The PDK used here is ASAP7 with modified .lib files: the timing, capacitance and power values were changed, while the .lef, .gds and wire RC files are unchanged. All results below are for the modified .lib, and differ from what the original PDK gives.

===== src/rtl/cpu_pkg.sv =====
// Shared opcode, ALU-select and FSM state definitions for the sequential accumulator CPU.
package cpu_pkg;

  typedef enum logic [2:0] {
    FETCH,
    DECODE,
    OPERAND,
    EXECUTE,
    OUT_WAIT,
    HALT
  } state_t;

  localparam logic [3:0] OP_NOP = 4'h0;
  localparam logic [3:0] OP_LDI = 4'h1;
  localparam logic [3:0] OP_ADD = 4'h2;
  localparam logic [3:0] OP_SUB = 4'h3;
  localparam logic [3:0] OP_AND = 4'h4;
  localparam logic [3:0] OP_OR  = 4'h5;
  localparam logic [3:0] OP_MOV = 4'h6;
  localparam logic [3:0] OP_OUT = 4'h7;
  localparam logic [3:0] OP_JMP = 4'h8;
  localparam logic [3:0] OP_JZ  = 4'h9;
  localparam logic [3:0] OP_JC  = 4'hA;
  localparam logic [3:0] OP_LDA = 4'hB;
  localparam logic [3:0] OP_HLT = 4'hF;

  localparam logic [1:0] ALU_ADD = 2'd0;
  localparam logic [1:0] ALU_SUB = 2'd1;
  localparam logic [1:0] ALU_AND = 2'd2;
  localparam logic [1:0] ALU_OR  = 2'd3;

  function automatic logic is_two_word(input logic [3:0] op);
    return (op == OP_LDI) || (op == OP_JMP) || (op == OP_JZ) || (op == OP_JC);
  endfunction

endpackage


===== src/rtl/seq_cpu_if.sv =====
// Program-memory fetch port and valid/ready output stream of the sequential CPU core.
interface seq_cpu_if #(
  parameter int DATA_W = 8,
  parameter int PC_W   = 8
);
  logic [PC_W-1:0]   imem_addr;
  logic [DATA_W-1:0] imem_data;
  logic [DATA_W-1:0] out_data;
  logic              out_valid;
  logic              out_ready;

  modport master (
    output imem_addr,
    output out_data,
    output out_valid,
    input  imem_data,
    input  out_ready
  );

  modport slave (
    input  imem_addr,
    input  out_data,
    input  out_valid,
    output imem_data,
    output out_ready
  );
endinterface


===== src/rtl/seq_cpu_alu.sv =====
// Combinational ALU for the accumulator CPU; the extra top bit carries the carry/borrow.
module seq_cpu_alu
  import cpu_pkg::*;
#(
  parameter int DATA_W = 8
) (
  input  logic [DATA_W-1:0] a,
  input  logic [DATA_W-1:0] b,
  input  logic [1:0]        op,
  output logic [DATA_W-1:0] result,
  output logic              zero,
  output logic              carry
);

  logic [DATA_W:0] wide;

  always_comb begin
    wide = '0;
    case (op)
      ALU_ADD: wide = {1'b0, a} + {1'b0, b};
      ALU_SUB: wide = {1'b0, a} - {1'b0, b};
      ALU_AND: wide = {1'b0, a & b};
      default: wide = {1'b0, a | b};
    endcase
    result = wide[DATA_W-1:0];
    zero   = (wide[DATA_W-1:0] == '0);
    carry  = wide[DATA_W];
  end

endmodule


===== src/rtl/seq_cpu_core.sv =====
// Multi-cycle accumulator CPU core: FETCH/DECODE/OPERAND/EXECUTE FSM, register file, flags, OUT stream.
// Optional ILLEGAL_OP_TRAP_EN: opcodes C/D/E halt the core and raise the sticky illegal flag.
module seq_cpu_core
  import cpu_pkg::*;
#(
  parameter int DATA_W   = 8,
  parameter int PC_W     = 8,
  parameter int NUM_REGS = 4
) (
  input  logic              clk,
  input  logic              reset_n,
  seq_cpu_if.master         bus,
  output logic              halted,
  output logic              illegal,
  output logic [DATA_W-1:0] acc_dbg
);

  localparam int RSEL_W = $clog2(NUM_REGS);

  state_t state, next_state;

  logic [PC_W-1:0]   pc;
  logic [DATA_W-1:0] ir;
  logic [DATA_W-1:0] imm;
  logic [DATA_W-1:0] acc;
  logic [DATA_W-1:0] regs [NUM_REGS];
  logic              z_flag;
  logic              c_flag;
  logic [DATA_W-1:0] out_data_q;
  logic              out_valid_q;

  logic [3:0]        opcode;
  logic [RSEL_W-1:0] rsel;
  logic [1:0]        alu_op;
  logic              alu_en;
  logic              take_branch;
  logic [DATA_W-1:0] alu_result;
  logic              alu_zero;
  logic              alu_carry;
  logic              unused_bits;

  assign opcode      = ir[DATA_W-1 -: 4];
  assign rsel        = ir[RSEL_W-1:0];
  assign unused_bits = ^{ir, imm};

  assign bus.imem_addr = pc;
  assign bus.out_data  = out_data_q;
  assign bus.out_valid = out_valid_q;
  assign acc_dbg       = acc;

  seq_cpu_alu #(.DATA_W(DATA_W)) u_alu (
    .a      (acc),
    .b      (regs[rsel]),
    .op     (alu_op),
    .result (alu_result),
    .zero   (alu_zero),
    .carry  (alu_carry)
  );

  always_ff @(posedge clk or negedge reset_n) begin
    if (!reset_n) state <= FETCH;
    else          state <= next_state;
  end

  always_comb begin
    next_state  = state;
    alu_op      = ALU_ADD;
    alu_en      = 1'b0;
    take_branch = 1'b0;
    case (state)
      FETCH:   next_state = DECODE;
      DECODE:  next_state = is_two_word(opcode) ? OPERAND : EXECUTE;
      OPERAND: next_state = EXECUTE;
      EXECUTE: begin
        next_state = FETCH;
        case (opcode)
          OP_ADD: begin alu_en = 1'b1; alu_op = ALU_ADD; end
          OP_SUB: begin alu_en = 1'b1; alu_op = ALU_SUB; end
          OP_AND: begin alu_en = 1'b1; alu_op = ALU_AND; end
          OP_OR:  begin alu_en = 1'b1; alu_op = ALU_OR;  end
          OP_OUT: next_state = OUT_WAIT;
          OP_JMP: take_branch = 1'b1;
          OP_JZ:  take_branch = z_flag;
          OP_JC:  take_branch = c_flag;
          OP_HLT: next_state = HALT;
`ifdef ILLEGAL_OP_TRAP_EN
          4'hC, 4'hD, 4'hE: next_state = HALT;
`endif
          default: ;
        endcase
      end
      OUT_WAIT: if (bus.out_ready) next_state = FETCH;
      HALT:     next_state = HALT;
      default:  next_state = FETCH;
    endcase
  end

  // Datapath: every register holds unless the current state explicitly updates it,
  // which keeps pc/out_data stable while OUT_WAIT stalls.
  always_ff @(posedge clk or negedge reset_n) begin
    if (!reset_n) begin
      pc          <= '0;
      ir          <= '0;
      imm         <= '0;
      acc         <= '0;
      z_flag      <= 1'b0;
      c_flag      <= 1'b0;
      out_data_q  <= '0;
      out_valid_q <= 1'b0;
      halted      <= 1'b0;
      for (int i = 0; i < NUM_REGS; i++) regs[i] <= '0;
    end else begin
      case (state)
        FETCH: begin
          ir <= bus.imem_data;
          pc <= pc + 1'b1;
        end
        OPERAND: begin
          imm <= bus.imem_data;
          pc  <= pc + 1'b1;
        end
        EXECUTE: begin
          if (alu_en) begin
            acc    <= alu_result;
            z_flag <= alu_zero;
            c_flag <= alu_carry;
          end
          if (take_branch) pc <= imm[PC_W-1:0];
          case (opcode)
            OP_LDI: regs[rsel] <= imm;
            OP_MOV: regs[rsel] <= acc;
            OP_LDA: acc <= regs[rsel];
            OP_OUT: begin
              out_data_q  <= acc;
              out_valid_q <= 1'b1;
            end
            default: ;
          endcase
          if (next_state == HALT) halted <= 1'b1;
        end
        OUT_WAIT: if (bus.out_ready) out_valid_q <= 1'b0;
        default: ;
      endcase
    end
  end

`ifdef ILLEGAL_OP_TRAP_EN
  logic illegal_q;

  always_ff @(posedge clk or negedge reset_n) begin
    if (!reset_n) illegal_q <= 1'b0;
    else if (state == EXECUTE && (opcode == 4'hC || opcode == 4'hD || opcode == 4'hE))
      illegal_q <= 1'b1;
  end

  assign illegal = illegal_q;
`else
  assign illegal = 1'b0;
`endif

endmodule


===== src/flat_wrapper.sv =====
// flat-port wrapper written by rule: the top's interface ports become plain ports
module seq_cpu_core_flat import cpu_pkg::*;
#(
  parameter int DATA_W   = 8,
  parameter int PC_W     = 8,
  parameter int NUM_REGS = 4
)
  (clk, reset_n, halted, illegal, acc_dbg, bus_imem_addr, bus_out_data, bus_out_valid, bus_imem_data, bus_out_ready);
  seq_cpu_if #(.DATA_W(DATA_W), .PC_W(PC_W)) bus_i ();
  input  logic clk;
  input  logic reset_n;
  output logic halted;
  output logic illegal;
  output logic [DATA_W-1:0] acc_dbg;
  output wire logic [$bits(bus_i.imem_addr)-1:0] bus_imem_addr;
  output wire logic [$bits(bus_i.out_data)-1:0] bus_out_data;
  output wire logic [$bits(bus_i.out_valid)-1:0] bus_out_valid;
  input wire logic [$bits(bus_i.imem_data)-1:0] bus_imem_data;
  input wire logic [$bits(bus_i.out_ready)-1:0] bus_out_ready;
  assign bus_imem_addr = bus_i.imem_addr;
  assign bus_out_data = bus_i.out_data;
  assign bus_out_valid = bus_i.out_valid;
  assign bus_i.imem_data = bus_imem_data;
  assign bus_i.out_ready = bus_out_ready;
  seq_cpu_core #(.DATA_W(DATA_W), .PC_W(PC_W), .NUM_REGS(NUM_REGS)) u_core (.clk(clk), .reset_n(reset_n), .bus(bus_i), .halted(halted), .illegal(illegal), .acc_dbg(acc_dbg));
endmodule

===== config.mk =====
export PLATFORM = asap7
export DESIGN_NAME = seq_cpu_core_flat
export DESIGN_NICKNAME = d
export VERILOG_FILES = /design/src/rtl/cpu_pkg.sv /design/src/rtl/seq_cpu_if.sv /design/src/rtl/seq_cpu_alu.sv /design/src/rtl/seq_cpu_core.sv /design/src/flat_wrapper.sv
export SDC_FILE = /design/constraint.sdc
export NUM_CORES = 1
export LEC_CHECK = 0
export ABC_AREA = 1
export BC_NLDM_LIB_FILES = /design/modified/asap7sc7p5t_AO_RVT_FF_nldm_211120.lib /design/modified/asap7sc7p5t_INVBUF_RVT_FF_nldm_220122.lib /design/modified/asap7sc7p5t_OA_RVT_FF_nldm_211120.lib /design/modified/asap7sc7p5t_SIMPLE_RVT_FF_nldm_211120.lib /design/modified/asap7sc7p5t_SEQ_RVT_FF_nldm_220123.lib
export BUFFER_PORTS_ARGS = -buffer_cell BUFx2_ASAP7_75t_R
export CAP_MARGIN = 5
export CORE_ASPECT_RATIO = 1.4
export CORE_MARGIN = 0.75
export CORE_UTILIZATION = 55
export CORNER = BC
export CTS_CLUSTER_DIAMETER = 50
export DETAILED_ROUTE_END_ITERATION = 8
export PLACE_DENSITY = 0.85
export SLEW_MARGIN = 20
export SYNTH_ARGS = -nofsm -noshare
export SYNTH_HDL_FRONTEND = slang
export SYNTH_SLANG_ARGS = --single-unit

===== constraint.sdc =====
# times in ps, capacitances in fF
create_clock -name clk -period 260 [get_ports clk]
set_input_delay 39 -clock clk [delete_from_list [all_inputs] [get_ports clk]]
set_output_delay 39 -clock clk [all_outputs]
set_load 0.5 [all_outputs]

===== asap7_excerpts/config.mk =====
# Some lines of asap7/config.mk
# A value set with ?= is a default, which the design's own settings replace.
export DONT_USE_CELLS          = *x1p*_ASAP7* *xp*_ASAP7*
export DONT_USE_CELLS          += SDF* ICG*
export MIN_ROUTING_LAYER       ?= M2
export MIN_CLK_ROUTING_LAYER   ?= M4
export MAX_ROUTING_LAYER       ?= M7

===== asap7_excerpts/tech.lef =====
# Some lines of asap7/lef/asap7_tech_1x_201209.lef
LAYER M1
  TYPE ROUTING ;
  DIRECTION VERTICAL ;
  PITCH 0.036 ;
  WIDTH 0.018 ;
END M1
LAYER M2
  TYPE ROUTING ;
  DIRECTION HORIZONTAL ;
  WIDTH 0.018 ;
  PITCH 0.045 0.036 ;
END M2
LAYER M3
  TYPE ROUTING ;
  DIRECTION VERTICAL ;
  PITCH 0.036 ;
  WIDTH 0.018 ;
END M3
LAYER M4
  TYPE ROUTING ;
  DIRECTION HORIZONTAL ;
  PITCH 0.048 ;
  WIDTH 0.024 ;
END M4
LAYER M5
  TYPE ROUTING ;
  DIRECTION VERTICAL ;
  PITCH 0.048 ;
  WIDTH 0.024 ;
END M5
LAYER M6
  TYPE ROUTING ;
  DIRECTION HORIZONTAL ;
  PITCH 0.064 ;
  WIDTH 0.032 ;
END M6
LAYER M7
  TYPE ROUTING ;
  DIRECTION VERTICAL ;
  PITCH 0.064 ;
  WIDTH 0.032 ;
  TYPE ROUTING ;
  DIRECTION VERTICAL ;
END M7
# Some lines of asap7/lef/asap7sc7p5t_28_R_1x_220121a.lef
SITE asap7sc7p5t
  CLASS CORE ;
  SIZE 0.054 BY 0.270 ;
END asap7sc7p5t

===== asap7_excerpts/setRC.tcl =====
# Some lines of asap7/setRC.tcl
# Resistance in kohm and capacitance in fF, per um of wire. Final timing uses extracted values instead.
set_layer_rc -layer M2 -resistance 4.62311E-02 -capacitance 1.84542E-01
set_layer_rc -layer M3 -resistance 3.63251E-02 -capacitance 1.53955E-01
set_layer_rc -layer M4 -resistance 2.03083E-02 -capacitance 1.89434E-01
set_layer_rc -layer M5 -resistance 1.93005E-02 -capacitance 1.71593E-01
set_layer_rc -layer M6 -resistance 1.18619E-02 -capacitance 1.76146E-01
set_layer_rc -layer M7 -resistance 1.25311E-02 -capacitance 1.47030E-01
set_wire_rc -signal -resistance 3.23151E-02 -capacitance 1.73323E-01
set_wire_rc -clock -resistance 5.13971E-02 -capacitance 1.44549E-01

===== asap7_excerpts/modified/cells.lib =====
/* modified .lib: these are not the original PDK's values */
/* Excerpt of the modified library that the flow read. Cells: for some kinds of gate, the type with
   the most total area after synthesis (run 1). It also covers part of the worst setup path after
   layout (run 1). Delay tables are given for some arcs of that path, cut to the rows and columns
   near its slews and loads. Of an arc's conditions, only those that set its delay on the path are
   kept. The other tables are samples, cut to their first index points. All files have the units and
   conditions of the first. Everything else is left out. */
/* /design/modified/asap7sc7p5t_AO_RVT_FF_nldm_211120.lib (modified) */
library (asap7sc7p5t_AO_RVT_FF_nldm_211120) {
  delay_model : table_lookup;
  capacitive_load_unit (1,ff);
  leakage_power_unit : "1pW";
  time_unit : "1ps";
  voltage_unit : "1V";
  input_threshold_pct_fall : 50;
  input_threshold_pct_rise : 50;
  nom_voltage : 0.77;
  output_threshold_pct_fall : 50;
  output_threshold_pct_rise : 50;
  slew_lower_threshold_pct_fall : 10;
  slew_lower_threshold_pct_rise : 10;
  slew_upper_threshold_pct_fall : 90;
  slew_upper_threshold_pct_rise : 90;
  lu_table_template (delay_template_7x7_x1) {
    variable_1 : input_net_transition;
    variable_2 : total_output_net_capacitance;
  }
  power_lut_template (power_template_7x7_x1) {
    variable_1 : input_transition_time;
    variable_2 : total_output_net_capacitance;
  }
  cell (AO21x1_ASAP7_75t_R) {
    area : 0.08748;
    leakage_power () {
      value : 95.9577;
    }
    pin (Y) {
      direction : output;
      function : "(A1 * A2) + (B)";
      timing () {
        related_pin : "A1";
        timing_sense : positive_unate;
        timing_type : combinational;
        cell_rise (delay_template_7x7_x1) {
          index_1 ("5, 10, 20");
          index_2 ("0.72, 1.44");
          values ( \
            "10.8288, 12.8265", \
            "11.5999, 13.6008", \
            "12.8765, 14.9141" \
          );
        }
      }
      internal_power () {
        related_pin : "B";
        when : "(!A1 * !A2)";
        rise_power (power_template_7x7_x1) {
          index_1 ("5, 10, 20");
          index_2 ("0.72, 1.44, 2.88");
          values ( \
            "0.100896, 0.105643, 0.109759", \
            "0.0960514, 0.0999572, 0.104218", \
            "0.0932148, 0.0967553, 0.101255" \
          );
        }
      }
    }
    pin (A1) {
      direction : input;
      capacitance : 0.539407;
      rise_capacitance : 0.539407;
      fall_capacitance : 0.532089;
    }
    pin (A2) {
      direction : input;
      capacitance : 0.551731;
      rise_capacitance : 0.551731;
      fall_capacitance : 0.551581;
    }
    pin (B) {
      direction : input;
      capacitance : 0.551983;
      rise_capacitance : 0.545332;
      fall_capacitance : 0.551983;
    }
  }
}
/* /design/modified/asap7sc7p5t_INVBUF_RVT_FF_nldm_220122.lib (modified) */
library (asap7sc7p5t_INVBUF_RVT_FF_nldm_211120) {
  lu_table_template (delay_template_7x7_x1) {
    variable_1 : input_net_transition;
    variable_2 : total_output_net_capacitance;
  }
  cell (BUFx2_ASAP7_75t_R) {
    area : 0.0729;
    leakage_power () {
      value : 112.202;
    }
    pin (Y) {
      direction : output;
      function : "A";
    }
    pin (A) {
      direction : input;
      capacitance : 0.473174;
      rise_capacitance : 0.473174;
      fall_capacitance : 0.472899;
    }
  }
  cell (BUFx3_ASAP7_75t_R) {
    area : 0.08748;
    pin (Y) {
      direction : output;
      function : "A";
      timing () {
        related_pin : "A";
        timing_sense : positive_unate;
        timing_type : combinational;
        cell_rise (delay_template_7x7_x1) {
          index_1 ("20, 40");
          index_2 ("11.52, 23.04");
          values ( \
            "18.2175, 25.5216", \
            "20.886, 28.1577" \
          );
        }
      }
    }
    pin (A) {
      direction : input;
      capacitance : 0.568681;
      rise_capacitance : 0.56856;
      fall_capacitance : 0.568681;
    }
  }
  cell (INVx1_ASAP7_75t_R) {
    area : 0.04374;
    leakage_power () {
      value : 62.2969;
    }
    pin (Y) {
      direction : output;
      function : "!A";
      timing () {
        related_pin : "A";
        timing_sense : negative_unate;
        timing_type : combinational;
        cell_fall (delay_template_7x7_x1) {
          index_1 ("5, 10");
          index_2 ("0.72, 1.44, 2.88");
          values ( \
            "4.64662, 6.315, 9.63206", \
            "5.85133, 7.85734, 11.256" \
          );
        }
      }
    }
    pin (A) {
      direction : input;
      capacitance : 0.635856;
      rise_capacitance : 0.635821;
      fall_capacitance : 0.635856;
    }
  }
}
/* /design/modified/asap7sc7p5t_OA_RVT_FF_nldm_211120.lib (modified) */
library (asap7sc7p5t_OA_RVT_FF_nldm_211120) {
  lu_table_template (delay_template_7x7_x1) {
    variable_1 : input_net_transition;
    variable_2 : total_output_net_capacitance;
  }
  cell (OAI21x1_ASAP7_75t_R) {
    area : 0.11664;
    leakage_power () {
      value : 110.805;
    }
    pin (Y) {
      direction : output;
      function : "(!A1 * !A2) + (!B)";
    }
    pin (A1) {
      direction : input;
      capacitance : 1.11529;
      rise_capacitance : 1.11529;
      fall_capacitance : 1.10243;
    }
    pin (A2) {
      direction : input;
      capacitance : 0.971028;
      rise_capacitance : 0.969849;
      fall_capacitance : 0.971028;
    }
    pin (B) {
      direction : input;
      capacitance : 1.241;
      rise_capacitance : 1.24044;
      fall_capacitance : 1.241;
    }
  }
  cell (OAI22x1_ASAP7_75t_R) {
    area : 0.1458;
    pin (Y) {
      direction : output;
      function : "(!A1 * !A2) + (!B1 * !B2)";
      timing () {
        related_pin : "B1";
        timing_sense : negative_unate;
        timing_type : combinational;
        when : "(A1 * !A2 * !B2)";
        cell_fall (delay_template_7x7_x1) {
          index_1 ("10, 20");
          index_2 ("1.44, 2.88, 5.76");
          values ( \
            "6.78091, 8.77751, 12.694", \
            "7.95505, 10.0928, 14.0798" \
          );
        }
      }
    }
    pin (A1) {
      direction : input;
      capacitance : 1.07788;
      rise_capacitance : 1.06316;
      fall_capacitance : 1.07788;
    }
    pin (A2) {
      direction : input;
      capacitance : 1.20167;
      rise_capacitance : 1.20167;
      fall_capacitance : 1.20081;
    }
    pin (B1) {
      direction : input;
      capacitance : 0.993951;
      rise_capacitance : 0.992709;
      fall_capacitance : 0.993951;
    }
    pin (B2) {
      direction : input;
      capacitance : 1.12433;
      rise_capacitance : 1.12433;
      fall_capacitance : 1.10953;
    }
  }
}
/* /design/modified/asap7sc7p5t_SIMPLE_RVT_FF_nldm_211120.lib (modified) */
library (asap7sc7p5t_SIMPLE_RVT_FF_nldm_250407) {
  lu_table_template (delay_template_7x7) {
    variable_1 : input_net_transition;
    variable_2 : total_output_net_capacitance;
  }
  power_lut_template (power_template_7x7) {
    variable_1 : input_transition_time;
    variable_2 : total_output_net_capacitance;
  }
  cell (AND2x2_ASAP7_75t_R) {
    area : 0.08748;
    cell_leakage_power : 178.21;
    leakage_power () {
      value : 178.21;
    }
    pin (Y) {
      direction : output;
      function : "(A * B)";
      timing () {
        related_pin : "A";
        timing_sense : positive_unate;
        timing_type : combinational;
        cell_rise (delay_template_7x7) {
          index_1 ("5, 10, 20");
          index_2 ("1.44, 2.88");
          values ( \
            "8.64928, 10.1303", \
            "9.2266, 10.7062", \
            "10.2569, 11.7444" \
          );
        }
      }
    }
    pin (A) {
      direction : input;
      capacitance : 0.486353;
      rise_capacitance : 0.486353;
      fall_capacitance : 0.476643;
    }
    pin (B) {
      direction : input;
      capacitance : 0.496229;
      rise_capacitance : 0.49548;
      fall_capacitance : 0.496229;
    }
  }
  cell (FAx1_ASAP7_75t_R) {
    area : 0.20412;
    cell_leakage_power : 181.788;
    leakage_power () {
      value : 181.788;
    }
    pin (CON) {
      direction : output;
      function : "(!A * !B) + (!A * !CI) + (!B * !CI)";
      timing () {
        related_pin : "B";
        timing_sense : negative_unate;
        timing_type : combinational;
        when : "(!A * CI)";
        cell_rise (delay_template_7x7) {
          index_1 ("10, 20, 40");
          index_2 ("0.72, 1.44, 2.88");
          values ( \
            "17.62, 21.8239, 29.9627", \
            "20.8061, 25.0092, 33.2065", \
            "26.4558, 31.4226, 39.9505" \
          );
        }
      }
    }
    pin (SN) {
      direction : output;
      function : "(A * B * !CI) + (A * !B * CI) + (!A * B * CI) + (!A * !B * !CI)";
    }
    pin (A) {
      direction : input;
      capacitance : 2.10458;
      rise_capacitance : 2.10458;
      fall_capacitance : 2.10264;
    }
    pin (B) {
      direction : input;
      capacitance : 2.30924;
      rise_capacitance : 2.30587;
      fall_capacitance : 2.30924;
    }
    pin (CI) {
      direction : input;
      capacitance : 1.70083;
      rise_capacitance : 1.69851;
      fall_capacitance : 1.70083;
    }
  }
  cell (NAND2x1_ASAP7_75t_R) {
    area : 0.08748;
    cell_leakage_power : 145.315;
    leakage_power () {
      value : 145.315;
    }
    pin (Y) {
      direction : output;
      function : "(!A) + (!B)";
      timing () {
        related_pin : "A";
        timing_sense : negative_unate;
        timing_type : combinational;
        cell_fall (delay_template_7x7) {
          index_1 ("5, 10, 20");
          index_2 ("0.72, 1.44");
          values ( \
            "4.81888, 6.09384", \
            "5.54771, 6.96318", \
            "6.48664, 8.1194" \
          );
        }
      }
    }
    pin (A) {
      direction : input;
      capacitance : 1.03582;
      rise_capacitance : 1.03582;
      fall_capacitance : 1.0035;
    }
    pin (B) {
      direction : input;
      capacitance : 1.03733;
      rise_capacitance : 1.03578;
      fall_capacitance : 1.03733;
    }
  }
  cell (NOR2x1_ASAP7_75t_R) {
    area : 0.08748;
    cell_leakage_power : 78.9014;
    leakage_power () {
      value : 78.9014;
    }
    pin (Y) {
      direction : output;
      function : "(!A * !B)";
      timing () {
        related_pin : "B";
        timing_sense : negative_unate;
        timing_type : combinational;
        cell_rise (delay_template_7x7) {
          index_1 ("5, 10");
          index_2 ("0.72, 1.44, 2.88");
          values ( \
            "3.58382, 4.76123, 7.03206", \
            "4.41045, 5.65806, 7.94742" \
          );
        }
      }
      internal_power () {
        related_pin : "B";
        rise_power (power_template_7x7) {
          index_1 ("5, 10, 20");
          index_2 ("0.72, 1.44");
          values ( \
            "0.36715, 0.375634", \
            "0.357716, 0.364752", \
            "0.356049, 0.359619" \
          );
        }
      }
    }
    pin (A) {
      direction : input;
      capacitance : 0.751714;
      rise_capacitance : 0.726398;
      fall_capacitance : 0.751714;
    }
    pin (B) {
      direction : input;
      capacitance : 0.761891;
      rise_capacitance : 0.761891;
      fall_capacitance : 0.760539;
    }
  }
  cell (OR4x1_ASAP7_75t_R) {
    area : 0.10206;
    cell_leakage_power : 142.043;
    leakage_power () {
      value : 142.043;
    }
    pin (Y) {
      direction : output;
      function : "(A) + (B) + (C) + (D)";
      timing () {
        related_pin : "A";
        timing_sense : positive_unate;
        timing_type : combinational;
        cell_rise (delay_template_7x7) {
          index_1 ("5, 10");
          index_2 ("0.72, 1.44, 2.88");
          values ( \
            "10.4719, 12.634, 16.689", \
            "11.9681, 14.1329, 18.1997" \
          );
        }
      }
    }
    pin (A) {
      direction : input;
      capacitance : 0.512405;
      rise_capacitance : 0.512405;
      fall_capacitance : 0.511196;
    }
    pin (B) {
      direction : input;
      capacitance : 0.478643;
      rise_capacitance : 0.469672;
      fall_capacitance : 0.478643;
    }
    pin (C) {
      direction : input;
      capacitance : 0.477621;
      rise_capacitance : 0.467739;
      fall_capacitance : 0.477621;
    }
    pin (D) {
      direction : input;
      capacitance : 0.491746;
      rise_capacitance : 0.481003;
      fall_capacitance : 0.491746;
    }
  }
  cell (TIEHIx1_ASAP7_75t_R) {
    area : 0.04374;
    cell_leakage_power : 1.25403;
    leakage_power () {
      value : 1.25403;
    }
    pin (H) {
      direction : output;
      function : "1";
    }
  }
  cell (XOR2x1_ASAP7_75t_R) {
    area : 0.17496;
    cell_leakage_power : 318.641;
    leakage_power () {
      value : 318.641;
    }
    pin (Y) {
      direction : output;
      function : "(A * !B) + (!A * B)";
    }
    pin (A) {
      direction : input;
      capacitance : 1.80248;
      rise_capacitance : 1.80248;
      fall_capacitance : 1.78896;
    }
    pin (B) {
      direction : input;
      capacitance : 1.79874;
      rise_capacitance : 1.79874;
      fall_capacitance : 1.73365;
    }
  }
  cell (XOR2x2_ASAP7_75t_R) {
    area : 0.16038;
    pin (Y) {
      direction : output;
      function : "(A * !B) + (!A * B)";
      timing () {
        related_pin : "A";
        timing_sense : non_unate;
        timing_type : combinational;
        cell_rise (delay_template_7x7) {
          index_1 ("5, 10");
          index_2 ("1.44, 2.88");
          values ( \
            "13.8478, 15.3976", \
            "14.7275, 16.2798" \
          );
        }
      }
    }
    pin (A) {
      direction : input;
      capacitance : 1.05558;
      rise_capacitance : 0.973842;
      fall_capacitance : 1.05558;
    }
    pin (B) {
      direction : input;
      capacitance : 1.14664;
      rise_capacitance : 1.14664;
      fall_capacitance : 1.13971;
    }
  }
}
/* /design/modified/asap7sc7p5t_SEQ_RVT_FF_nldm_220123.lib (modified) */
library (asap7sc7p5t_SEQ_RVT_FF_nldm_220123) {
  lu_table_template (delay_template_7x7) {
    variable_1 : input_net_transition;
    variable_2 : total_output_net_capacitance;
  }
  power_lut_template (passive_power_template_7x1) {
    variable_1 : input_transition_time;
  }
  cell (DFFASRHQNx1_ASAP7_75t_R) {
    area : 0.37908;
    leakage_power () {
      value : 392.782;
    }
    pin (QN) {
      direction : output;
      function : "IQN";
      timing () {
        related_pin : "CLK";
        timing_sense : non_unate;
        timing_type : rising_edge;
        cell_rise (delay_template_7x7) {
          index_1 ("5, 10, 20, 40");
          index_2 ("2.88, 5.76");
          values ( \
            "33.8029, 40.8679", \
            "34.9184, 41.9819", \
            "36.895, 43.9607", \
            "39.7627, 46.8278" \
          );
        }
      }
    }
    pin (CLK) {
      direction : input;
      capacitance : 0.508184;
      rise_capacitance : 0.508184;
      fall_capacitance : 0.507988;
      internal_power () {
        when : "(!D * !RESETN * !SETN * !QN)";
        rise_power (passive_power_template_7x1) {
          index_1 ("5, 10, 20");
          values ( \
            "0.297705, 0.293397, 0.289225" \
          );
        }
      }
    }
    pin (D) {
      direction : input;
      capacitance : 0.629663;
      rise_capacitance : 0.629663;
      fall_capacitance : 0.626716;
    }
    pin (RESETN) {
      direction : input;
      capacitance : 0.810938;
      rise_capacitance : 0.810938;
      fall_capacitance : 0.808306;
    }
    pin (SETN) {
      direction : input;
      capacitance : 1.1761;
      rise_capacitance : 1.17373;
      fall_capacitance : 1.1761;
    }
    ff (IQN,IQNN) {
      clear : "!SETN";
      clocked_on : "CLK";
      next_state : "!D";
      preset : "!RESETN";
    }
  }
}

Results with the modified .lib:
* Word level (Yosys, flattened, before mapping)
Cells that the tools add are included.
** Storage, ports and cells
- Output and inout bits :: 27
- Input port bits :: 11
- RAM bits :: 0
- Latch bits :: 0
- Memories kept :: 0
- Word-level logic and storage cells :: 91
- Bits in registers :: 79
- Bits in read-only memories :: 0
** Cells by class
- Shift operators :: 0
- $mul :: 0
- Mux-type cells :: 26
- Divide/modulo/power cells :: 0
- Reduce and logical (&&, ||, !) cells :: 20
- $add $sub $neg :: 3
- $lt $le $gt $ge :: 2
- Bitwise logic cells :: 3
- Equal/unequal tests :: 23
** Operator list (count)
- bitwise mux 32 bit :: 2
- one-hot mux 32 bit (2 select lines) :: 1
- 2-to-1 mux 8 bit :: 6
- one-hot mux 9 bit (3 select lines) :: 1
- equality test 4 bit (second input constant) :: 5
- one-hot mux 3 bit (6 select lines) :: 1
- binary-select mux 8 bit (select 2 bit) :: 1
- demux 8 bit (select 2 bit) :: 1
- equality test 4 x 3 -> 1 bit (second input constant) :: 4
- one-hot mux 8 bit (2 select lines) :: 1
- AND reduction 2 bit :: 6
- adder 8 x 8 -> 9 bit :: 1
- equality test 3 bit (second input constant) :: 3
- subtractor 8 x 8 -> 9 bit :: 1
- adder 8 x 1 -> 8 bit (second input constant) :: 1
- AND 8 bit :: 1
- equality test 4 x 2 -> 1 bit (second input constant) :: 2
- logical NOT 8 bit :: 1
- bitwise OR 8 bit :: 1
- nonzero test 2 bit :: 4
- equality test 3 x 2 -> 1 bit (second input constant) :: 2
- 2-to-1 mux 1 bit :: 6
- one-hot mux 2 bit (3 select lines) :: 1
- one-hot mux 3 bit (2 select lines) :: 1
- 20 further kinds :: 23

* Logic depth before layout (Yosys ltp)
Gate-level depths: netlist (run 1).
- Word-level depth :: 8
- Mapped depth :: 22

* Cells and area by module
Synthesis (run 1) repeated with hierarchy kept, for this count alone.
** Unflattened totals
- Cell total of the unflattened synthesis :: 718
- Area total of the unflattened synthesis :: 92.291 µm²
** By module, submodules not included
- seq_cpu_core :: instances 1, area each 74.766 µm², seq. area each 29.189 µm², cells an instance 555
- seq_cpu_alu :: instances 1, area each 17.525 µm², seq. area each 0.000 µm², cells an instance 163

* Least setup slack after synthesis (run 1)
No wires, ideal clock.
- Path kind :: flip-flop to flip-flop
- Start :: reg u_core.ir[7]
- End :: reg u_core.z_flag
- Clock period less this slack :: 219.3 ps
- Arrival time :: 208.5 ps
- Data required time :: 249.3 ps
- Stages on the path, launching flop included :: 20
- Setup slack :: 40.7 ps
- Buffers on the path :: 0
- Cells stage by stage :: DFFASRHQNx1 INVx1 NOR3x1 NAND2x2 NOR2x2 NOR2x1 XOR2x2 INVx1 FAx1 INVx1 OAI22x1 NOR3x1 NAND2x1 NOR3x1 INVx1 NOR2x1 OAI21x1 NOR2x1 NAND2x1 OAI21x1
** On the way
- Cells in the longest elaborated chain, start to end :: 6
- Elaborated cells on any way between the ends :: 15
- Those cells by class :: 6 x eq/ne; 5 x mux; 4 x reduce/logical
** RTL lines
- start, declared :: line seq_cpu_core.sv:23 : logic [DATA_W-1:0] ir;
- start signal, assigned :: line seq_cpu_core.sv:115 : ir <= bus.imem_data;
- equality test 4 x 3 -> 1 bit or equality test 4 x 2 -> 1 bit (tied branches) :: line seq_cpu_core.sv:76 : case (opcode)
- one-hot mux 2 bit (3 select lines) :: line seq_cpu_core.sv:76
- 2-to-1 mux 2 bit :: line seq_cpu_core.sv:70 : case (state)
- equality test 2 bit (tied with other cells) :: line seq_cpu_alu.sv:19 : case (op)
- one-hot mux 9 bit (3 select lines) :: line seq_cpu_alu.sv:19
- logical NOT 8 bit :: line seq_cpu_alu.sv:26 : zero = (wide[DATA_W-1:0] == '0);
- end signal, assigned :: line seq_cpu_core.sv:125 : z_flag <= alu_zero;
- end, declared :: line seq_cpu_core.sv:27 : logic z_flag;
Parallel ways exist; a longest one is shown, timed or not.
A chain may end at the register's enable or synchronous reset.

* Worst setup path in the final report (run 1)
- Start :: reg u_core.ir[0]
- End :: reg u_core.z_flag
** On the way
- Cells in the longest elaborated chain, start to end :: 7
- Elaborated cells on any way between the ends :: 10
- Those cells by class :: 2 x add/sub; 4 x mux; 3 x bitwise; 1 x reduce/logical
** RTL lines
- NOT 2 -> 3 bit (implied by the code) (*) :: line seq_cpu_core.sv:53 : .b (regs[rsel]),
- binary-select mux 8 bit (select 2 bit) (*) :: line seq_cpu_core.sv:53
- 2-to-1 mux 8 bit (implied by the code) (*) (2 in a row) :: line seq_cpu_core.sv:53
- subtractor 8 x 8 -> 9 bit (tied with other cells) :: line seq_cpu_alu.sv:21 : ALU_SUB: wide = {1'b0, a} - {1'b0, b};
- one-hot mux 9 bit (3 select lines) (*) :: line seq_cpu_alu.sv:19
- logical NOT 8 bit (*) :: line seq_cpu_alu.sv:26
Mark *: on every way between the ends. The rest lies on a longest branch, timed or not. The select of a mux whose other input is x is not followed.

* Use of the excerpt's cells after synthesis (run 1)
** Cells by type
- DFFASRHQNx1 :: count 77, area of all instances 29.189 µm²
- NOR2x1 :: count 150, area of all instances 13.122 µm²
- AO21x1 :: count 67, area of all instances 5.861 µm²
- OAI21x1 :: count 28, area of all instances 3.266 µm²
- INVx1 :: count 74, area of all instances 3.237 µm²
- AND2x2 :: count 16, area of all instances 1.400 µm²
- NAND2x1 :: count 16, area of all instances 1.400 µm²
- BUFx2 :: count 11, area of all instances 0.802 µm²
- BUFx3 :: count 6, area of all instances 0.525 µm²
- XOR2x1 :: count 3, area of all instances 0.525 µm²
- OAI22x1 :: count 3, area of all instances 0.437 µm²
- XOR2x2 :: count 2, area of all instances 0.321 µm²
- FAx1 :: count 1, area of all instances 0.204 µm²
- OR4x1 :: count 2, area of all instances 0.204 µm²
- TIEHIx1 :: count 1, area of all instances 0.044 µm²
- types not in the excerpt (29) :: count 146, area of all instances 18.473 µm²
- total :: count 603, area of all instances 79.009 µm²

* Slew, load and delay along the final worst setup path (run 1)
With extracted wires. A load is pins plus wire; the timer also models wire resistance, so a delay can differ from the table's value at that load.
** Start of the path
- Path kind :: flip-flop to flip-flop
- Clock arrival at the launching flip-flop :: 31.4 ps
** Arc by arc
- DFFASRHQNx1 :: arc CLK to QN, edges rise to rise, wire delay to the input 0.0 ps, slew at the input 14.3 ps, load 5.62 fF, arc delay 42.2 ps, arrival at the output 73.6 ps
- BUFx3 :: arc A to Y, edges rise to rise, wire delay to the input 0.4 ps, slew at the input 32.2 ps, load 14.81 fF, arc delay 20.8 ps, arrival at the output 94.8 ps
- NOR2x1 :: arc A to Y, edges rise to fall, wire delay to the input 0.7 ps, slew at the input 25.3 ps, load 0.83 fF, arc delay 7.2 ps, arrival at the output 102.7 ps
- NOR2x1 :: arc A to Y, edges fall to rise, wire delay to the input 0.1 ps, slew at the input 7.5 ps, load 0.98 fF, arc delay 4.9 ps, arrival at the output 107.6 ps
- NOR2x1 :: arc B to Y, edges rise to fall, wire delay to the input 0.1 ps, slew at the input 5.6 ps, load 1.59 fF, arc delay 4.8 ps, arrival at the output 112.5 ps
- NOR2x2 :: arc B to Y, edges fall to rise, wire delay to the input 0.1 ps, slew at the input 11.8 ps, load 7.45 fF, arc delay 9.5 ps, arrival at the output 122.1 ps
- NOR2x1 :: arc A to Y, edges rise to fall, wire delay to the input 0.5 ps, slew at the input 16.0 ps, load 1.18 fF, arc delay 6.7 ps, arrival at the output 129.3 ps
- XOR2x2 :: arc A to Y, edges fall to rise, wire delay to the input 0.1 ps, slew at the input 7.3 ps, load 1.69 fF, arc delay 14.5 ps, arrival at the output 143.9 ps
- INVx1 :: arc A to Y, edges rise to fall, wire delay to the input 0.1 ps, slew at the input 5.8 ps, load 2.37 fF, arc delay 8.6 ps, arrival at the output 152.6 ps
- FAx1 :: arc B to CON, edges fall to rise, wire delay to the input 0.2 ps, slew at the input 13.6 ps, load 1.49 fF, arc delay 23.2 ps, arrival at the output 176.0 ps
- FAx1 :: arc CON to SN, edges rise to fall, wire delay to the input 0.0 ps, slew at the input 36.8 ps, load 0.82 fF, arc delay 15.0 ps, arrival at the output 191.0 ps
- INVx1 :: arc A to Y, edges fall to rise, wire delay to the input 0.1 ps, slew at the input 25.7 ps, load 1.07 fF, arc delay 10.9 ps, arrival at the output 201.9 ps
- OAI22x1 :: arc B1 to Y, edges rise to fall, wire delay to the input 0.1 ps, slew at the input 12.9 ps, load 1.78 fF, arc delay 7.6 ps, arrival at the output 209.6 ps
- NOR3x1 :: arc A to Y, edges fall to rise, wire delay to the input 0.1 ps, slew at the input 10.9 ps, load 1.13 fF, arc delay 5.5 ps, arrival at the output 215.2 ps
- NAND2x1 :: arc A to Y, edges rise to fall, wire delay to the input 0.1 ps, slew at the input 8.6 ps, load 1.02 fF, arc delay 5.9 ps, arrival at the output 221.2 ps
- NOR3x1 :: arc B to Y, edges fall to rise, wire delay to the input 0.1 ps, slew at the input 8.4 ps, load 0.71 fF, arc delay 5.4 ps, arrival at the output 226.7 ps
- INVx1 :: arc A to Y, edges rise to fall, wire delay to the input 0.1 ps, slew at the input 7.1 ps, load 0.83 fF, arc delay 5.4 ps, arrival at the output 232.1 ps
- NOR2x1 :: arc B to Y, edges fall to rise, wire delay to the input 0.1 ps, slew at the input 6.3 ps, load 1.33 fF, arc delay 4.8 ps, arrival at the output 237.0 ps
- OAI21x1 :: arc B to Y, edges rise to fall, wire delay to the input 0.1 ps, slew at the input 6.8 ps, load 0.85 fF, arc delay 4.9 ps, arrival at the output 241.9 ps
- NOR2x1 :: arc A to Y, edges fall to rise, wire delay to the input 0.1 ps, slew at the input 6.2 ps, load 1.09 fF, arc delay 4.9 ps, arrival at the output 246.9 ps
- NAND2x1 :: arc A to Y, edges rise to fall, wire delay to the input 0.1 ps, slew at the input 6.5 ps, load 1.05 fF, arc delay 5.6 ps, arrival at the output 252.6 ps
- OAI21x1 :: arc A2 to Y, edges fall to rise, wire delay to the input 0.1 ps, slew at the input 6.8 ps, load 0.67 fF, arc delay 5.4 ps, arrival at the output 258.0 ps
** End of the path
- Arrival time :: 258.1 ps
- Data required time :: 283.8 ps
- Setup slack :: 25.7 ps

Results with the modified .lib:
==> results of run 1 <==
## where the power goes
group          switching [mW]  leakage (nW)  internal, mW
Clock                   0.185          2.92         0.141
Combinational            1.38          51.5         0.784
Sequential              0.164          17.3         0.586
## routing by layer
metal  wire [um]  share of wire  track usage  vias up
M7             0              0            0        -
M6             0              0            0        0
M5            37          0.025      0.03052        0
M4           105          0.071      0.01647       38
M3           863           0.58       0.2458      266
M2           474           0.32       0.2078     3044
M1             -              -            -     2059
## cells in the mapped netlist, types with 2 or more instances
library cell,n
NOR2x1,150
DFFASRHQNx1,77
INVx1,74
AO21x1,67
OAI21x1,28
NOR3x1,25
OA21x2,24
NOR2x2,21
AND2x2,16
NAND2x1,16
AND3x1,12
AOI21x1,12
BUFx2,11
INVx2,7
BUFx3,6
AND4x1,5
AO221x1,4
OA211x2,4
AND2x4,3
NAND2x2,3
OA22x2,3
OAI22x1,3
XOR2x1,3
AO32x1,2
AOI22x1,2
BUFx12f,2
BUFx4,2
INVx3,2
OR3x1,2
OR4x1,2
XOR2x2,2
## placed cells by master (no fill, tap or decap), drive strengths merged, types with 2 or more instances in the layout
cell type  Yosys  routed
TIEHI          1      77
OR4            2       2
OAI21         28      28
NOR3          26      26
BUF           23      53
CKINVDC        0       2
OA22           3       3
AND4           5       5
AO32           2       2
OA21          24      24
XOR2           5       5
AND2          19      19
AND3          12      12
OR3            2       2
NAND2         19      19
XNOR2          2       2
AO21          67      67
AOI22          2       2
DFFASRHQN     77      77
INV           84      86
AOI21         12      12
OAI22          3       3
NOR2         171     171
AO221          4       4
OA211          4       4
## through the flow
stage / hold slack [ps] / worst slack (ps) / cells
after CTS: 14.35 / 25.31 / 817
after floorplan: 26.66 / 40.75 / 679
after global placement: 29.46 / 29.95 / 801
final: 14.37 / 25.74 / 817
after global routing: 13.34 / 14.49 / 817
after detailed placement: 29.50 / 25.92 / 801
## cell families (layout without fill, tap and decap cells)
logic type      count (synthesis)  after routing
xor+xnor                        7              7
fa+ha+maj                       2              2
compound gates                151            151
other cells                     2             78
buf+inv                       107            141
simple gates                  257            257
flops                          77             77
## worst reg2reg max path: cells and delay by family (launching register included)
kind / cells / stage delay (ps)
AOI/OAI and AO/OA: 3 / 18
xor gates and xnor gates: 1 / 15
adders and majority gates: 1 / 38
buffers and inverters: 4 / 46
DFF: 1 / 42
and+or+nand+nor: 11 / 67
## flip-flops by register name, summed over array words and instances (netlist names)
name                  count
u_core.acc_dbg            8
u_core.bus.out_data       8
u_core.c_flag             1
u_core.regs              32
u_core.imm                8
u_core.halted             1
u_core.z_flag             1
u_core.bus.imem_addr      8
u_core.ir                 6
u_core.bus.out_valid      1
u_core.state              3
## path summary, 6_finish.rpt
path                                                from                             to  slack [ps]  cells after the start
max                             u_core.ir[0]$_DFFE_PN0P_      u_core.z_flag$_DFFE_PN0P_          26                     20
min                                     bus_imem_data[3]      u_core.imm[3]$_DFFE_PN0P_          14                      2
max reg2reg                     u_core.ir[0]$_DFFE_PN0P_      u_core.z_flag$_DFFE_PN0P_          26                     20
min reg2reg                u_core.acc_dbg[6]$_DFFE_PN0P_  u_core.acc_dbg[6]$_DFFE_PN0P_          30                      1
max in group asynchronous                        reset_n  u_core.acc_dbg[3]$_DFFE_PN0P_         176                      2
min in group asynchronous                        reset_n  u_core.acc_dbg[2]$_DFFE_PN0P_          19                      2
## area by class of cell
cell class / instances / area [um^2]
repair buffers: 41 / 3.120
flip-flops and latches: 77 / 29.19
multi-input cells: 417 / 43.48
clock buffers: 12 / 1.881
tie cells: 78 / 3.412
inverters: 84 / 3.937
fillers: 753 / 52.82
clock inverters: 4 / 0.9040
well taps: 104 / 3.033
==> run_results.csv, run 1 <==
group,metric,value,unit
die,die_h,15.68,um
die,core_area,141.8,um^2
logic_synthesis,synth-simple-area-share,0.3314,
sta,maxSlewViolCount,0,
critical_path,cp.required,284,ps
critical_path,crit_slowest_cell,"DFFASRHQNx1",
sta,finClkSkew,3.262,ps
logic_synthesis,yosys_warnings,1,
clocking,numClockSinks,77,
clocking,cts_resized,0,
logic_synthesis,ys_top_cells_by_area,"DFFASRHQNx1 (37%), NOR2x1 (17%), AO21x1 (7.4%)",
die,die_area,182.4,um^2
clocking,cts.clk_slew.worst_paths,17,ps
logic_synthesis,postSynthCellCount,603,
layout,final_util,0.6274,
logic_synthesis,synth.distinct_cells,44,
clocking,postCtsSetupBuffers,0,
route,drc_errors,0,
grt,grt_pass1_wl,2.439,mm
clocking,cts_tree,"built",
logic_synthesis,yosys.area.top_type,"DFFASRHQNx1",
outcome,status,"completed",
sta,rsz0062_at_grt,"no",
grt,gr-usage-all-layers,0.1040,
route,vias,5407,
grt,grt_max_degree,78,
sta,final-hold-violation-count,0,
logic_synthesis,synth_comb_area_leader,"simple AND/OR/NAND/NOR gates",
sta,period_minus_slack,234.3,ps
route,wl,1.480,mm
pwr,finalPower,3.243,mW
layout,fin_area,88.95,um^2
critical_path,path_buf_inv,4,
clocking,cts_buffer_depth,2,
logic_synthesis,netlist.area_leader.share,0.3694,
clocking,cts-root-buf,"BUFx4",
logic_synthesis,synth-seq-cells,77,
placement,port_buffers,36,
grt,grt_pass1_vias,5122,
critical_path,end_kind,"register",
sta,finalSetupViolCount,0,
critical_path,worst_path_most_repeated_cell,"NOR2x1",
min_path,min_path_type,"input port to register",
critical_path,cp_slowest_stage_delay,42,ps
sta,slew_headroom,0.2779,
clocking,cts_buffers,9,
logic_synthesis,synthesis.area,79.01,um^2
pwr,power.leakage,71.78,nW
logic_synthesis,syn_avg_cell_area,0.1310,um^2
route,drt_first_pass_iters,4,
route,detail_route.wl_per_cell,1.812,um
critical_path,arrival,258,ps
critical_path,cp_max_fo,17,
grt,grt-ovfl-total,0,
clocking,clock_latency,34,ps
logic_synthesis,synth_compound_area_frac,0.1997,
logic_synthesis,synth_adder_area_share,0.004244,
logic_synthesis,ys.flop_type,"DFFASRHQNx1",
critical_path,start_kind,"register",
die,fp.dieW,11.63,um
layout,num_antenna_cells,0,
logic_synthesis,async_flop_share,1.000,
sta,setup_tns,0,ps
logic_synthesis,synth_xor_area_frac,0.01495,
pwr,power.density,36460,nW/um^2
critical_path,critical_path_class,"register to register",
placement,place_congestion,0.6175,
sta,worst_pin_slew,231.1,ps
layout,area_delta_synth_final,12.59,%
pwr,vdd_drop_max,16.40,mV
layout,drive_gt1_frac,0.2076,
flow_run,cap_violations,0,
route,drt_iter0_drc,107,
die,rows,52,
die,io_pins,38,
layout,layout.nets,720,
sta,fmax,4269,MHz
route,ant_nets,0,
placement,dp_hpwl,1.129,mm
clocking,hold_buffers,0,
logic_synthesis,ys_seq_area_frac,0.3694,
clocking,cts-htree-levels,3,
sta,fin_crit_sh,0.9010,
critical_path,cp_top_family,"simple AND/OR/NAND/NOR gates",
placement,dpl-instance-area,86.17,um^2
die,start_util,0.5573,
critical_path,crit_chain,"BUFx3 -> NOR2x1 -> NOR2x1 -> NOR2x1 -> NOR2x2 -> NOR2x1 -> XOR2x2 -> INVx1 -> FAx1 -> INVx1 -> OAI22x1 -> NOR3x1 -> NAND2x1 -> NOR3x1 -> INVx1 -> NOR2x1 -> OAI21x1 -> NOR2x1 -> NAND2x1 -> OAI21x1",
route,viasPerCell,6.618,
(Power assumes the default switching activity.)
==> run 2, diff against run 1 <==
- MAX_ROUTING_LAYER: unset -> M5
Results with the modified .lib:
==> run 2 against run 1 <==
Net effect: sequential share of layout area grew 0.18 points; count of clock-buffer cells in the layout decreased by 2; register-to-register slack barely moved; cell count is the same; maximum frequency is 0.32% lower; first-iteration DRC count increased by 31%; critical path depth unchanged; sequential power about the same; hold slack worse by 3.9 ps; power fell by 1.5%.
==> run_results.csv, run 2 (synthesis results as in run 1) <==
group,metric,value,unit
outcome,status,"completed",
sta,maxSlewViolCount,0,
placement,place_congestion,0.6841,
min_path,min_path_type,"input port to asynchronous set/reset pin",
pwr,finalPower,3.195,mW
die,rows,52,
sta,finalSetupViolCount,0,
pwr,power.density,36120,nW/um^2
sta,setup_tns,0,ps
route,viasPerCell,6.552,
clocking,cts_resized,0,
grt,grt_max_degree,60,
route,drc_errors,0,
sta,worst_pin_slew,134.2,ps
sta,fmax,4255,MHz
placement,port_buffers,36,
die,fp.dieW,11.63,um
die,die_h,15.68,um
die,core_area,141.8,um^2
grt,grt-ovfl-total,0,
sta,rsz0062_at_grt,"no",
die,start_util,0.5573,
sta,final-hold-violation-count,0,
flow_run,cap_violations,0,
route,drt_iter0_drc,140,
route,vias,5353,
die,io_pins,38,
critical_path,cp.required,283,ps
layout,drive_gt1_frac,0.2076,
clocking,cts_buffer_depth,2,
grt,grt_pass1_wl,2.388,mm
layout,area_delta_synth_final,11.96,%
layout,final_common_cell,"NOR2x1",
grt,grt_pass1_vias,5080,
route,ant_nets,0,
clocking,cts_buffers,9,
layout,nFillCells,721,
sta,finClkSkew,2.703,ps
clocking,numClockSinks,77,
clocking,hold_buffers,0,
sta,slew_headroom,0.5805,
sta,period_minus_slack,235.0,ps
clocking,cts_tree,"built",
clocking,postCtsSetupBuffers,0,
grt,gr-usage-all-layers,0.1321,
clocking,cts-root-buf,"BUFx4",
critical_path,cp_max_fo,17,
critical_path,arrival,258,ps
critical_path,start_kind,"register",
sta,fin_crit_sh,0.9039,
clocking,cts.clk_slew.worst_paths,14,ps
clocking,clock_latency,33,ps
layout,regMostFlops,"u_core.regs",
pwr,power.leakage,71.13,nW
route,detail_route.wl_per_cell,1.776,um
layout,largest_register_ffs,32,
route,wl,1.451,mm
critical_path,end_kind,"register",
clocking,cts-htree-levels,3,
route,drt_first_pass_iters,3,
layout,layout_common_cells,"NOR2x1 (150), DFFASRHQNx1 (77), TIEHIx1 (77), INVx1 (74), AO21x1 (67)",
layout,num_antenna_cells,0,
layout,layout.nets,720,
critical_path,critical_path_class,"register to register",
die,die_area,182.4,um^2
pwr,vdd_drop_max,15.90,mV
placement,dp_hpwl,1.141,mm
run 2: through the flow:
stage	setup slack [ps]	utilization	area [um^2]	cells	hold slack, ps
4_1_cts	24.59	0.6239	88.46	817	11.54
5_1_grt	14.88	0.6239	88.46	817	10.02
3_5_place_dp	26.88	0.6078	86.17	801	29.27
6_report	24.98	0.6239	88.46	817	10.52
2_1_floorplan	40.75	-	82.33	679	26.66
3_3_place_gp	30.00	0.6078	86.17	801	29.44
run 2: layout make-up:
type / count / area [um^2] / area share
Inverter: 84 / 3.937 / 0.04450
Sequential cell: 77 / 29.19 / 0.3300
Multi-Input combinational cell: 417 / 43.48 / 0.4915
Timing Repair Buffer: 41 / 3.120 / 0.03527
Clock inverter: 6 / 1.050 / 0.01187
Tie cell: 78 / 3.412 / 0.03857
Tap cell: 104 / 3.033 / 0.03428
Clock buffer: 10 / 1.239 / 0.01401
run 2: worst paths after layout:
kind | from | cells past startpoint | slack, ps | to
worst max-delay path | u_core.ir[0]$_DFFE_PN0P_ | 20 | 25 | u_core.z_flag$_DFFE_PN0P_
worst min-delay path | reset_n | 1 | 11 | u_core.acc_dbg[2]$_DFFE_PN0P_
worst min register to register | u_core.acc_dbg[6]$_DFFE_PN0P_ | 1 | 29 | u_core.acc_dbg[6]$_DFFE_PN0P_
max in group asynchronous | reset_n | 2 | 185 | u_core.state[0]$_DFF_PN0_
min in group clk | bus_imem_data[3] | 2 | 15 | u_core.imm[3]$_DFFE_PN0P_
worst max register to register | u_core.ir[0]$_DFFE_PN0P_ | 20 | 25 | u_core.z_flag$_DFFE_PN0P_
run 2: routing by layer:
layer | wire [um] | part of all wire | vias to the layer above | track usage
M1 | - | - | 2060 | -
M2 | 451 | 0.31 | 2970 | 0.2079
M4 | 127 | 0.088 | 40 | 0.01537
M5 | 41 | 0.028 | 0 | 0.03097
M7 | 0 | 0 | - | -
M6 | 0 | 0 | 0 | -
M3 | 830 | 0.57 | 283 | 0.2349
run 2: critical path, stage by stage, from the launching register on:
cell and delay, ps:
DFFASRHQNx1 42, BUFx3 21, NOR2x1 7, NOR2x1 5, NOR2x1 5, NOR2x2 9, NOR2x1 7, XOR2x2 15
INVx1 9, FAx1 38, INVx1 11, OAI22x1 8, NOR3x1 6, NAND2x1 6, NOR3x1 5, INVx1 5
NOR2x1 5, OAI21x1 5, NOR2x1 5, NAND2x1 6, OAI21x1 5
run 2: where the power goes:
group / internal (mW) / total (mW) / leakage (nW) / switching [mW]
logic: 0.783 / 2.16 / 51.5 / 1.38
registers: 0.586 / 0.750 / 17.3 / 0.164
clock network: 0.0969 / 0.281 / 2.27 / 0.184
==> run 3, diff against run 2 <==
- PLACE_DENSITY: 0.85 -> 0.88
- SYNTH_HIERARCHICAL: unset -> 1
- SYNTH_MINIMUM_KEEP_SIZE: unset -> 0
- clock period: 260 -> 190 ps (I/O delays scaled with it)
Results with the modified .lib:
==> run 3 against run 2 <==
Net effect: the run now ends with negative setup slack unresolved; first-iteration DRC count decreased by 40%; worst setup slack got worse by 81 ps; flip-flop and latch count unchanged; utilization increased by 5.0 points; clock skew increased by 0.56 ps; synthesized cell count increased by 19%; register-to-register slack got worse by 81 ps; sequential share of layout area decreased by 6.7 points; via count increased by 20%; routed wire length increased by 21%; critical endpoint is now u_core/z_flag$_DFFE_PN0P_; largest cell class unchanged.
==> run_results.csv, run 3 <==
group,metric,value,unit
outcome,status,"complete, but fails checks",
outcome,violations,"negative setup slack",
route,drt_iter0_drc,84,
die,fp.dieW,12.45,um
layout,seq_area,29.19,um^2
route,ant_nets,0,
layout,area_delta_synth_final,20.43,%
sta,finClkSkew,3.268,ps
logic_synthesis,synth_commonest_cells,"NOR2x1 (184), INVx1 (104), DFFASRHQNx1 (77)",
sta,period_minus_slack,245.6,ps
grt,grt_pass1_wl,2.909,mm
clocking,cts_buffer_depth,2,
layout,largest_register_ffs,32,
logic_synthesis,ys_top_cells_by_area,"DFFASRHQNx1 (32%), NOR2x1 (17%), NOR3x1 (11%)",
critical_path,worst_path_most_repeated_cell,"NAND2x1",
grt,grt_max_degree,34,
critical_path,crit_slowest_cell,"DFFASRHQNx1",
logic_synthesis,async_flop_share,1.000,
sta,fmax,4071,MHz
sta,fin_crit_sh,1.293,
critical_path,r2r_slack,-56,ps
logic_synthesis,yosys.area.top_type,"DFFASRHQNx1",
route,drc_errors,0,
sta,final-hold-violation-count,0,
placement,port_buffers,36,
layout,num_antenna_cells,0,
clocking,cts_tree,"built",
logic_synthesis,yosys_warnings,34,
min_path,min_path_type,"input port to register",
die,core_area,164.9,um^2
route,vias,6449,
layout,regMostFlops,"u_core/regs",
die,rows,56,
clocking,cts.clk_slew.worst_paths,13,ps
clocking,cts_buffers,9,
critical_path,cp.required,219,ps
sta,rsz0062_at_grt,"yes",
clocking,cts-root-buf,"BUFx4",
route,viasPerCell,6.183,
critical_path,end_kind,"register",
sta,finalSetupViolCount,9,
sta,slew_headroom,0.6969,
critical_path,start_kind,"register",
logic_synthesis,synth.distinct_cells,36,
critical_path,cp_max_fo,5,
logic_synthesis,yosysMostFrequentCell,"NOR2x1",
sta,worst_pin_slew,96.99,ps
sta,maxSlewViolCount,0,
layout,multiInputGateArea,55.27,um^2
layout,drive_gt1_frac,0.3029,
critical_path,critical_path_class,"register to register",
critical_path,cp_slowest_stage_delay,40,ps
critical_path,crit_chain,"BUFx3 -> NOR2x1 -> OA21x2 -> NOR2x2 -> INVx2 -> INVx2 -> NOR2x2 -> XOR2x2 -> FAx1 -> INVx1 -> FAx1 -> AOI211x1 -> NAND2x1 -> NOR3x1 -> NAND2x1 -> NOR2x1 -> NAND2x1 -> NOR2x2 -> NAND2x1 -> OAI21x1",
critical_path,path_buf_inv,4,
critical_path,cp_top_family,"simple AND/OR/NAND/NOR gates",
clocking,cts-htree-levels,3,
route,drt_first_pass_iters,4,
logic_synthesis,synth-seq-cells,77,
layout,layout_common_cells,"NOR2x1 (180), BUFx3 (98), INVx1 (97), DFFASRHQNx1 (77), TIEHIx1 (77)",
route,wl,1.752,mm
critical_path,arrival,275,ps
clocking,clock_latency,33,ps
placement,place_congestion,0.6306,
logic_synthesis,syn_avg_cell_area,0.1285,um^2
grt,grt-ovfl-total,0,
placement,dp_hpwl,1.376,mm
die,start_util,0.5596,
route,wl_m3,995,um
route,wirelength_m2,585,um
grt,gr-usage-all-layers,0.1403,
logic_synthesis,ys_seq_area_frac,0.3163,
die,io_pins,38,
logic_synthesis,netlist.area_leader.share,0.3163,
route,wl_m4,119,um
layout,layout.nets,941,
sta,hold-worst-slack,6.101,ps
layout,nFillCells,769,
logic_synthesis,synthesis.area,92.29,um^2
layout,final_common_cell,"NOR2x1",
sta,setup_ws,-55.63,ps
logic_synthesis,postSynthCellCount,718,
clocking,numClockSinks,77,
route,detail_route.wl_per_cell,1.680,um
flow_run,cap_violations,0,
die,die_area,209.5,um^2
grt,grt_pass1_vias,6245,
logic_synthesis,ys.flop_type,"DFFASRHQNx1",
die,die_h,16.83,um
==> run 3: cell count changes in the layout (fill, tap and decap cells not counted), moves of 22 or more <==
cell and delta:
AO21x1 -42, BUFx3 +94, INVx1 +23, NAND2x1 +26, NOR2x1 +30, NOR2x2 +26
NOR3x1 +38, OAI21x1 +22
==> run 3: layout make-up <==
type	count	share of cell area
Clock buffer	11	0.01246
Clock inverter	3	0.002099
Inverter	117	0.05051
Multi-Input combinational cell	501	0.4973
Sequential cell	77	0.2626
Tap cell	112	0.02938
Tie cell	78	0.03070
Timing Repair Buffer	144	0.1149
==> run 3: layer usage <==
layer / up-vias / share of wire / track usage
M1: 2552 / - / -
M2: 3552 / 0.33 / 0.2292
M3: 303 / 0.57 / 0.2442
M4: 42 / 0.068 / 0.01475
M5: 0 / 0.030 / 0.03116
M6: 0 / 0 / -
M7: - / 0 / -
==> run 3: through the flow <==
stage | cell area (um^2) | utilization | std cells | setup WS [ps] | TNS, ps
2_1_floorplan | 95.82 | - | 794 | -80.98 | -513.4
3_3_place_gp | 107.4 | 0.6514 | 1018 | -50.41 | -320.6
3_5_place_dp | 107.4 | 0.6514 | 1018 | -55.71 | -361.1
4_1_cts | 110.4 | 0.6696 | 1039 | -55.70 | -340.3
5_1_grt | 111.1 | 0.6739 | 1043 | -64.81 | -391.7
6_report | 111.1 | 0.6739 | 1043 | -55.63 | -325.7
==> run 3: cell families (layout without fill, tap and decap cells) <==
logic type	Yosys count	count (layout)	synth area share
buffers and inverters	138	275	0.09163
AO/OA/AOI/OAI	99	99	0.1164
XOR/XNOR	8	8	0.01390
AND/OR/NAND/NOR	391	391	0.4550
flip-flops	77	77	0.3163
adder cells (fa/ha/maj)	3	3	0.005845
other	2	78	0.0009479
==> run 3: worst paths after layout <==
path                                                          from                                  end  cells after the start
worst min register to register  u_core/bus.out_data[3]$_DFFE_PN0P_   u_core/bus.out_data[3]$_DFFE_PN0P_                      1
max in group asynchronous                                  reset_n           u_core/regs[7]$_DFFE_PN0P_                      2
worst max register to register            u_core/ir[0]$_DFFE_PN0P_            u_core/z_flag$_DFFE_PN0P_                     20
min in group asynchronous                                  reset_n  u_core/bus.imem_addr[4]$_DFFE_PN0P_                      1
worst min-delay path                              bus_imem_data[3]            u_core/imm[3]$_DFFE_PN0P_                      2
worst max-delay path                      u_core/ir[0]$_DFFE_PN0P_            u_core/z_flag$_DFFE_PN0P_                     20
==> run 3: worst reg2reg max path, stage delays in order (launching register included) <==
cell	delay, ps
DFFASRHQNx1	40
BUFx3	13
NOR2x1	4
OA21x2	11
NOR2x2	5
INVx2	6
INVx2	6
NOR2x2	5
XOR2x2	12
FAx1	20
INVx1	15
FAx1	33
AOI211x1	20
NAND2x1	11
NOR3x1	6
NAND2x1	7
NOR2x1	6
NAND2x1	7
NOR2x2	5
NAND2x1	7
OAI21x1	5
==> run 3: what timing repair did <==
item | CTS | global route
setup endpoints to repair | 9 | 9
resized for setup | 23 | 8
hold endpoints to repair | 0 | 0
hold buffers | 0 | 0
pin swaps | 10 | 15
setup buffers | 7 | 7
Power of run 3 is not shown: default switching activity piles up to over one toggle a cycle in this logic, so the estimate is an artifact.
